**src/rtl/calc2_dispatch_sched.sv**
```systemverilog
// calc2_dispatch_sched: captures two-cycle requests per port, round-robins them onto one ALU, routes tagged completions back
module calc2_dispatch_sched #(
  parameter int DEPTH = 4,
  parameter int DW = 32
) (
  input  logic          ifClk,
  input  logic          ifRst,
  input  logic [3:0]    ifReq1_cmd_in,
  input  logic [3:0]    ifReq2_cmd_in,
  input  logic [3:0]    ifReq3_cmd_in,
  input  logic [3:0]    ifReq4_cmd_in,
  input  logic [DW-1:0] ifReq1_data_in,
  input  logic [DW-1:0] ifReq2_data_in,
  input  logic [DW-1:0] ifReq3_data_in,
  input  logic [DW-1:0] ifReq4_data_in,
  input  logic [1:0]    ifReq1_tag_in,
  input  logic [1:0]    ifReq2_tag_in,
  input  logic [1:0]    ifReq3_tag_in,
  input  logic [1:0]    ifReq4_tag_in,
  output logic [1:0]    ifResp1_out,
  output logic [1:0]    ifResp2_out,
  output logic [1:0]    ifResp3_out,
  output logic [1:0]    ifResp4_out,
  output logic [DW-1:0] ifData1_out,
  output logic [DW-1:0] ifData2_out,
  output logic [DW-1:0] ifData3_out,
  output logic [DW-1:0] ifData4_out,
  output logic [1:0]    ifTag1_out,
  output logic [1:0]    ifTag2_out,
  output logic [1:0]    ifTag3_out,
  output logic [1:0]    ifTag4_out,
  output logic          alu_valid,
  input  logic          alu_ready,
  output logic [3:0]    alu_cmd,
  output logic [DW-1:0] alu_op1,
  output logic [DW-1:0] alu_op2,
  output logic [3:0]    alu_id,
  input  logic          alu_done,
  input  logic [3:0]    alu_done_id,
  input  logic [1:0]    alu_resp,
  input  logic [DW-1:0] alu_result,
  output logic [3:0]    err_tag,
  output logic          err_spurious
);
  localparam int AW = (DEPTH > 1) ? $clog2(DEPTH) : 1;
  localparam int CW = $clog2(DEPTH + 1);
  typedef enum logic {IDLE, OP2} cap_e;
  typedef struct packed {
    logic [3:0]    cmd;
    logic [DW-1:0] op1;
    logic [DW-1:0] op2;
    logic [1:0]    tag;
  } ent_t;
  logic [3:0]    cmd_in [4];
  logic [DW-1:0] data_in [4];
  logic [1:0]    tag_in [4];
  cap_e          st_q [4], st_d [4];
  ent_t          lat_q [4], lat_d [4];
  ent_t          mem_q [4][DEPTH], mem_d [4][DEPTH];
  logic [AW-1:0] rd_q [4], rd_d [4], wr_q [4], wr_d [4];
  logic [CW-1:0] cnt_q [4], cnt_d [4];
  logic [1:0]    resp_q [4], resp_d [4], tago_q [4], tago_d [4];
  logic [DW-1:0] dat_q [4], dat_d [4];
  logic [15:0]   inf_q, inf_d, clr, set;
  logic          v_q, v_d, espur_q, espur_d, fire, hit, found;
  ent_t          iss_q, iss_d;
  logic [1:0]    port_q, port_d, rr_q, rr_d, ptr, sel;
  logic [3:0]    etag_q, etag_d, push, pop;
  assign cmd_in  = '{ifReq1_cmd_in, ifReq2_cmd_in, ifReq3_cmd_in, ifReq4_cmd_in};
  assign data_in = '{ifReq1_data_in, ifReq2_data_in, ifReq3_data_in, ifReq4_data_in};
  assign tag_in  = '{ifReq1_tag_in, ifReq2_tag_in, ifReq3_tag_in, ifReq4_tag_in};
  // capture, queue push/pop, in-flight tracking, round-robin issue and completion routing
  always_comb begin
    st_d = st_q;
    lat_d = lat_q;
    mem_d = mem_q;
    rd_d = rd_q;
    wr_d = wr_q;
    iss_d = iss_q;
    port_d = port_q;
    rr_d = rr_q;
    etag_d = etag_q;
    push = '0;
    pop = '0;
    set = '0;
    found = 1'b0;
    sel = '0;
    fire = v_q && alu_ready;
    hit = alu_done && inf_q[alu_done_id];
    clr = hit ? (16'd1 << alu_done_id) : 16'd0;
    espur_d = espur_q | (alu_done && !inf_q[alu_done_id]);
    for (int p = 0; p < 4; p++) begin
      resp_d[p] = (hit && alu_done_id[3:2] == 2'(p)) ? alu_resp : '0;
      dat_d[p] = (hit && alu_done_id[3:2] == 2'(p)) ? alu_result : '0;
      tago_d[p] = (hit && alu_done_id[3:2] == 2'(p)) ? alu_done_id[1:0] : '0;
      if (st_q[p] == IDLE) begin
        if (cmd_in[p] != '0) begin
          st_d[p] = OP2;
          lat_d[p].cmd = cmd_in[p];
          lat_d[p].op1 = data_in[p];
          lat_d[p].tag = tag_in[p];
        end
      end else begin
        st_d[p] = IDLE;
        if (inf_q[{2'(p), lat_q[p].tag}] && !clr[{2'(p), lat_q[p].tag}]) etag_d[p] = 1'b1;
        else begin
          push[p] = 1'b1;
          set[{2'(p), lat_q[p].tag}] = 1'b1;
          mem_d[p][wr_q[p]] = lat_q[p];
          mem_d[p][wr_q[p]].op2 = data_in[p];
          wr_d[p] = (wr_q[p] == AW'(DEPTH - 1)) ? '0 : wr_q[p] + AW'(1);
        end
      end
    end
    if (fire) begin
      pop[port_q] = 1'b1;
      rd_d[port_q] = (rd_q[port_q] == AW'(DEPTH - 1)) ? '0 : rd_q[port_q] + AW'(1);
      rr_d = port_q + 2'd1;
    end
    for (int p = 0; p < 4; p++) cnt_d[p] = cnt_q[p] + CW'(push[p]) - CW'(pop[p]);
    ptr = fire ? port_q + 2'd1 : rr_q;
    for (int k = 0; k < 4; k++)
      if (!found && cnt_q[ptr + 2'(k)] > CW'(pop[ptr + 2'(k)])) begin
        found = 1'b1;
        sel = ptr + 2'(k);
      end
    v_d = (!v_q || fire) ? found : v_q;
    if ((!v_q || fire) && found) begin
      iss_d = mem_q[sel][rd_d[sel]];
      port_d = sel;
    end
    inf_d = (inf_q & ~clr) | set;
  end
  // state registers with asynchronous clear
  always_ff @(posedge ifClk or posedge ifRst)
    if (ifRst) begin
      for (int p = 0; p < 4; p++) begin
        st_q[p] <= IDLE;
        lat_q[p] <= '0;
        rd_q[p] <= '0;
        wr_q[p] <= '0;
        cnt_q[p] <= '0;
        resp_q[p] <= '0;
        tago_q[p] <= '0;
        dat_q[p] <= '0;
        for (int d = 0; d < DEPTH; d++) mem_q[p][d] <= '0;
      end
      inf_q <= '0;
      v_q <= 1'b0;
      iss_q <= '0;
      port_q <= '0;
      rr_q <= '0;
      etag_q <= '0;
      espur_q <= 1'b0;
    end else begin
      st_q <= st_d;
      lat_q <= lat_d;
      mem_q <= mem_d;
      rd_q <= rd_d;
      wr_q <= wr_d;
      cnt_q <= cnt_d;
      resp_q <= resp_d;
      tago_q <= tago_d;
      dat_q <= dat_d;
      inf_q <= inf_d;
      v_q <= v_d;
      iss_q <= iss_d;
      port_q <= port_d;
      rr_q <= rr_d;
      etag_q <= etag_d;
      espur_q <= espur_d;
    end
  assign alu_valid = v_q;
  assign alu_cmd = iss_q.cmd;
  assign alu_op1 = iss_q.op1;
  assign alu_op2 = iss_q.op2;
  assign alu_id = {port_q, iss_q.tag};
  assign err_tag = etag_q;
  assign err_spurious = espur_q;
  assign ifResp1_out = resp_q[0];
  assign ifResp2_out = resp_q[1];
  assign ifResp3_out = resp_q[2];
  assign ifResp4_out = resp_q[3];
  assign ifData1_out = dat_q[0];
  assign ifData2_out = dat_q[1];
  assign ifData3_out = dat_q[2];
  assign ifData4_out = dat_q[3];
  assign ifTag1_out = tago_q[0];
  assign ifTag2_out = tago_q[1];
  assign ifTag3_out = tago_q[2];
  assign ifTag4_out = tago_q[3];
endmodule

```
**config.mk**
```make
export PLATFORM = asap7
export DESIGN_NAME = calc2_dispatch_sched
export DESIGN_NICKNAME = d
export VERILOG_FILES = /design/src/rtl/calc2_dispatch_sched.sv
export SDC_FILE = /design/constraint.sdc
export NUM_CORES = 2
export LEC_CHECK = 0
export BUFFER_PORTS_ARGS = -buffer_cell BUFx4_ASAP7_75t_R
export CAP_MARGIN = 20
export CORE_ASPECT_RATIO = 1.75
export CORE_MARGIN = 2
export CORE_UTILIZATION = 65
export CORNER = TC
export DETAILED_ROUTE_END_ITERATION = 8
export PLACE_DENSITY_LB_ADDON = 0.05
export SETUP_SLACK_MARGIN = 50.0
export SLEW_MARGIN = 20
export SYNTH_ARGS = -nofsm -noshare
export SYNTH_HDL_FRONTEND = slang
export SYNTH_SLANG_ARGS = --single-unit
```
**constraint.sdc**
```tcl
# times in ps, capacitances in fF
create_clock -name ifClk -period 15480 [get_ports ifClk]
set_clock_uncertainty 20 [all_clocks]
set_input_delay 3870 -clock ifClk [delete_from_list [all_inputs] [get_ports ifClk]]
set_output_delay 3870 -clock ifClk [all_outputs]
set_load 0.5 [all_outputs]
```
==> summary.md <==
| Metric | Value |
|---|---|
| M3 usage | 40.6% |
| Setup violators final | 0 |
| Routed vias/inst | 8.64 |
| Later-pin clock latency in the skew report | 107 ps |
| # IOs | 416 |
| Fillers | around 8.6k |
| M2 global-route usage | ~38% |
| Cell area after synthesis | ~0.0011 mm2 |
| Starting density of the core | 65.6% |
| H-Tree Depth | 3 |
| Diodes inserted | 0 |
| Dpl hpwl | 22200 um |
| Net Sw Power | 0.260 mW |
| Sw Share | between 30% and 40% |
| Die Ht | slightly below 60 um |
| Maximum vdd drop | between 0.2 and 0.3 mV |
| Setup_tns | 0 ps |
| Hold Path Stages | 1 |
| Total gr overflow | 0 |
| Reg-to-reg endpoint | alu_op1[27] |
| Synth warn | 1 |
| Seq cells post-synth | between 1.5k and 2k |
| Post-CTS Hold Buffers | 0 |
| TritonCTS clock tree | done |
| Hold_ws | ~36 ps |
| Clock power share | between 10 and 15% |
| WP data arrival | between 4000 and 5000 ps |
| Pins Over Slew Limit | 18 |
| Flop pwr share | ~33% |
| Logic gate share of total power | between 50% and 60% |
| Largest net degree at the start of global routing | 183 |
| GP Congestion | between 0.6 and 0.7 |
| Syn avg cell area | 0.156 um2 |
| Most frequent cells in the layout | 1544 x DFFASRHQNx1, 1544 x TIEHIx1, 1302 x AND2x2 |
| Critical path peak fanout | 53 |
| Buffers on Ports | 415 |
| DRT Wirelength | approximately 33000 um |
| Register Area | roughly 600 um2 |
| Fmax | 219 MHz |
| Global Route M4 Usage | under 10% |
| Clock sinks | ~1.5k |
| Critical Path RT | 15529 ps |
| Routed len/inst | roughly 3.6 um |
| First-pass GRT wire length | between 40000 and 50000 um |
| Internal | between 0.4 and 0.5 mW |
| Final Cycle Share | 29.6% |
| Post_cts resized | 0 |
| Worst Hold Class | register to register |
| Worst r2r src | port_q[0] |
| Netlist cell types | 44 |
| Synth Instances | roughly 7.2k |
| Clock root cell | BUFx16f |
| RSZ-0062 raised after global routing | no |
| Max-Cap Viols | 0 |
| GRT Total Usage | between 10% and 20% |
| # Post-CTS Setup Buffers | 0 |
| FP Rows | between 200 and 250 |
| Hold Vio Cnt, Final | 0 |
| DR iter-0 viols | between 2k and 3k |
| Most Used Layer, Global Route | M3 |
| Worst-case reg-to-reg path depth | 17 |
| Footprint of the multi-input gates | between 400 and 500 um2 |
| Num CTS Buffers | between 70 and 80 |
| Worst-path clk slew | 17 ps |
| Leakage Power | 858 nW |
| Crit end category | register |
| Vias | 79.9k |
| Worst Hold Launch | err_tag[3] |
| Sink of the worst hold path | err_tag[3] |
| Design Power | 0.687 mW |
| Setup Crit Path Kind | input port to register |
| Async SR Flop Fraction | 100% |
| Die width | 35.6 um |
| Die area | 0.00211 mm2 |
| Most used DFF post-synth | DFFASRHQNx1 |
| Register area share after synthesis | approximately 52% |
| Share of cells above drive strength 1 | 33.0% |
| Worst slew pin tran | ~340 ps |
| Post-DRT Antenna Nets | 0 |
| Clock period minus worst slack | about 4600 ps |
| CP Launch Type | input port |
| Residual DRC | 0 |
| Slew headroom | -6.44% |
| Nets | roughly 8.9k |
| Vias in the first global route | about 70k |
| Power density cells | 543 mW/mm2 |
| Failing checks | max-slew violations |
| Synth-to-Final Area Change | 11.7% |
| R2R setup slack | 14576 ps |
| Crit path launch | alu_ready |
| Status | finished, violations left |
| CORE AREA | between 0.0015 and 0.002 mm2 |
| Drt pass-1 iters | 6 |
| CTS Buffer Depth | 3 |
==> Yosys cell counts, types with 40 or more instances <==
cell / instances / area (um2)
DFFASRHQNx1: 1544 / 585
BUFx2: 665 / 48.5
BUFx3: 40 / 3.50
AND4x1: 145 / 14.8
AO21x1: 335 / 29.3
AO221x1: 427 / 62.3
AND2x2: 1302 / 114
NAND2x1: 719 / 62.9
AOI221x1: 71 / 14.5
INVx1: 276 / 12.1
AND3x1: 100 / 8.75
OA21x2: 839 / 85.6
AOI21x1: 580 / 67.7
==> state kept, by name (all words and copies together) (netlist names), 4 cells and up <==
signal	cells
err_tag	4
inf_q	16
mem_q	1120
wr_q	8
alu_cmd	4
rd_q	8
cnt_q	12
ifData3_out	32
lat_q	152
ifData2_out	32
ifData4_out	32
alu_op1	32
alu_op2	32
st_q	4
ifData1_out	32
==> power by group through the flow <==
| stage | Sequential [mW] | Combinational [mW] | Clock, mW |
|---|---|---|---|
| floorplan | 0.231 | 0.309 | 0 |
| finish | 0.230 | 0.360 | 0.0976 |
| CTS | 0.229 | 0.346 | 0.0970 |
| global placement | 0.231 | 0.341 | 0 |
| detailed placement | 0.232 | 0.345 | 0 |
| global route | 0.232 | 0.368 | 0.100 |
==> layout make-up <==
| cell class | instances | share of cell area, % |
|---|---|---|
| sequential | 1544 | 46.2 |
| clock buffer | 111 | 3.05 |
| multi-input combinational | 4694 | 38.0 |
| clock inverter | 19 | 0.172 |
| tie | 1544 | 5.34 |
| tap | 508 | 1.17 |
| inverter | 283 | 0.994 |
| timing repair buffer | 550 | 5.07 |
==> how the worst max path moves through the flow <==
| stage | slack (ps) | cells past startpoint | endpoint |
|---|---|---|---|
| 2_1_floorplan | 7242 | 1 | alu_cmd[0] |
| 3_3_place_gp | 10821 | 12 | alu_op2[20] |
| 3_5_place_dp | 10800 | 13 | alu_op2[14] |
| 4_1_cts | 10919 | 13 | alu_op2[14] |
| 5_1_grt | 10908 | 18 | alu_op2[22] |
| 6_report | 10905 | 18 | alu_op1[27] |
==> metal layers <==
layer	up-vias	wire length, um
M1	25900	-
M2	44700	8640
M3	8501	17600
M4	770	5250
M5	12	1750
M6	2	5
M7	-	11
==> critical path, stage by stage <==
cell and delay [ps]:
BUFx4 31, INVx4 18, OR3x1 32, AO221x1 53
AO32x1 41, AO211x2 89, BUFx3 83, NOR2x1 32
OR3x1 42, BUFx3 30, BUFx16f 25, BUFx16f 33
BUFx3 46, BUFx16f 38, BUFx16f 29, AND4x1 28
AO21x1 24, AOI221x1 16
==> stage by stage <==
stage | setup slack [ps] | instances | instance area [um2] | utilization, %
2_1_floorplan | 7242 | 8787 | 1200 | -
3_3_place_gp | 10821 | 9097 | 1210 | 70.4
3_5_place_dp | 10800 | 9098 | 1220 | 70.4
4_1_cts | 10919 | 9228 | 1260 | 72.8
5_1_grt | 10908 | 9253 | 1270 | 73.3
6_report | 10905 | 9253 | 1270 | 73.3
==> cells by family (layout without fill, tap and decap cells) <==
| kind of cell | after synthesis | in the layout | share of synthesized area (%) |
|---|---|---|---|
| AND/OR/NAND/NOR | 2359 | 2359 | 18.5 |
| AO/OA/AOI/OAI | 2305 | 2305 | 23.5 |
| flip-flops | 1544 | 1544 | 51.7 |
| buffers and inverters | 1005 | 963 | 5.90 |
| XOR/XNOR | 26 | 26 | 0.369 |
| adder cells (fa/ha/maj) | 4 | 4 | 0.0721 |
| other | 1 | 1544 | 0.00386 |
(Power assumes the default switching activity.)
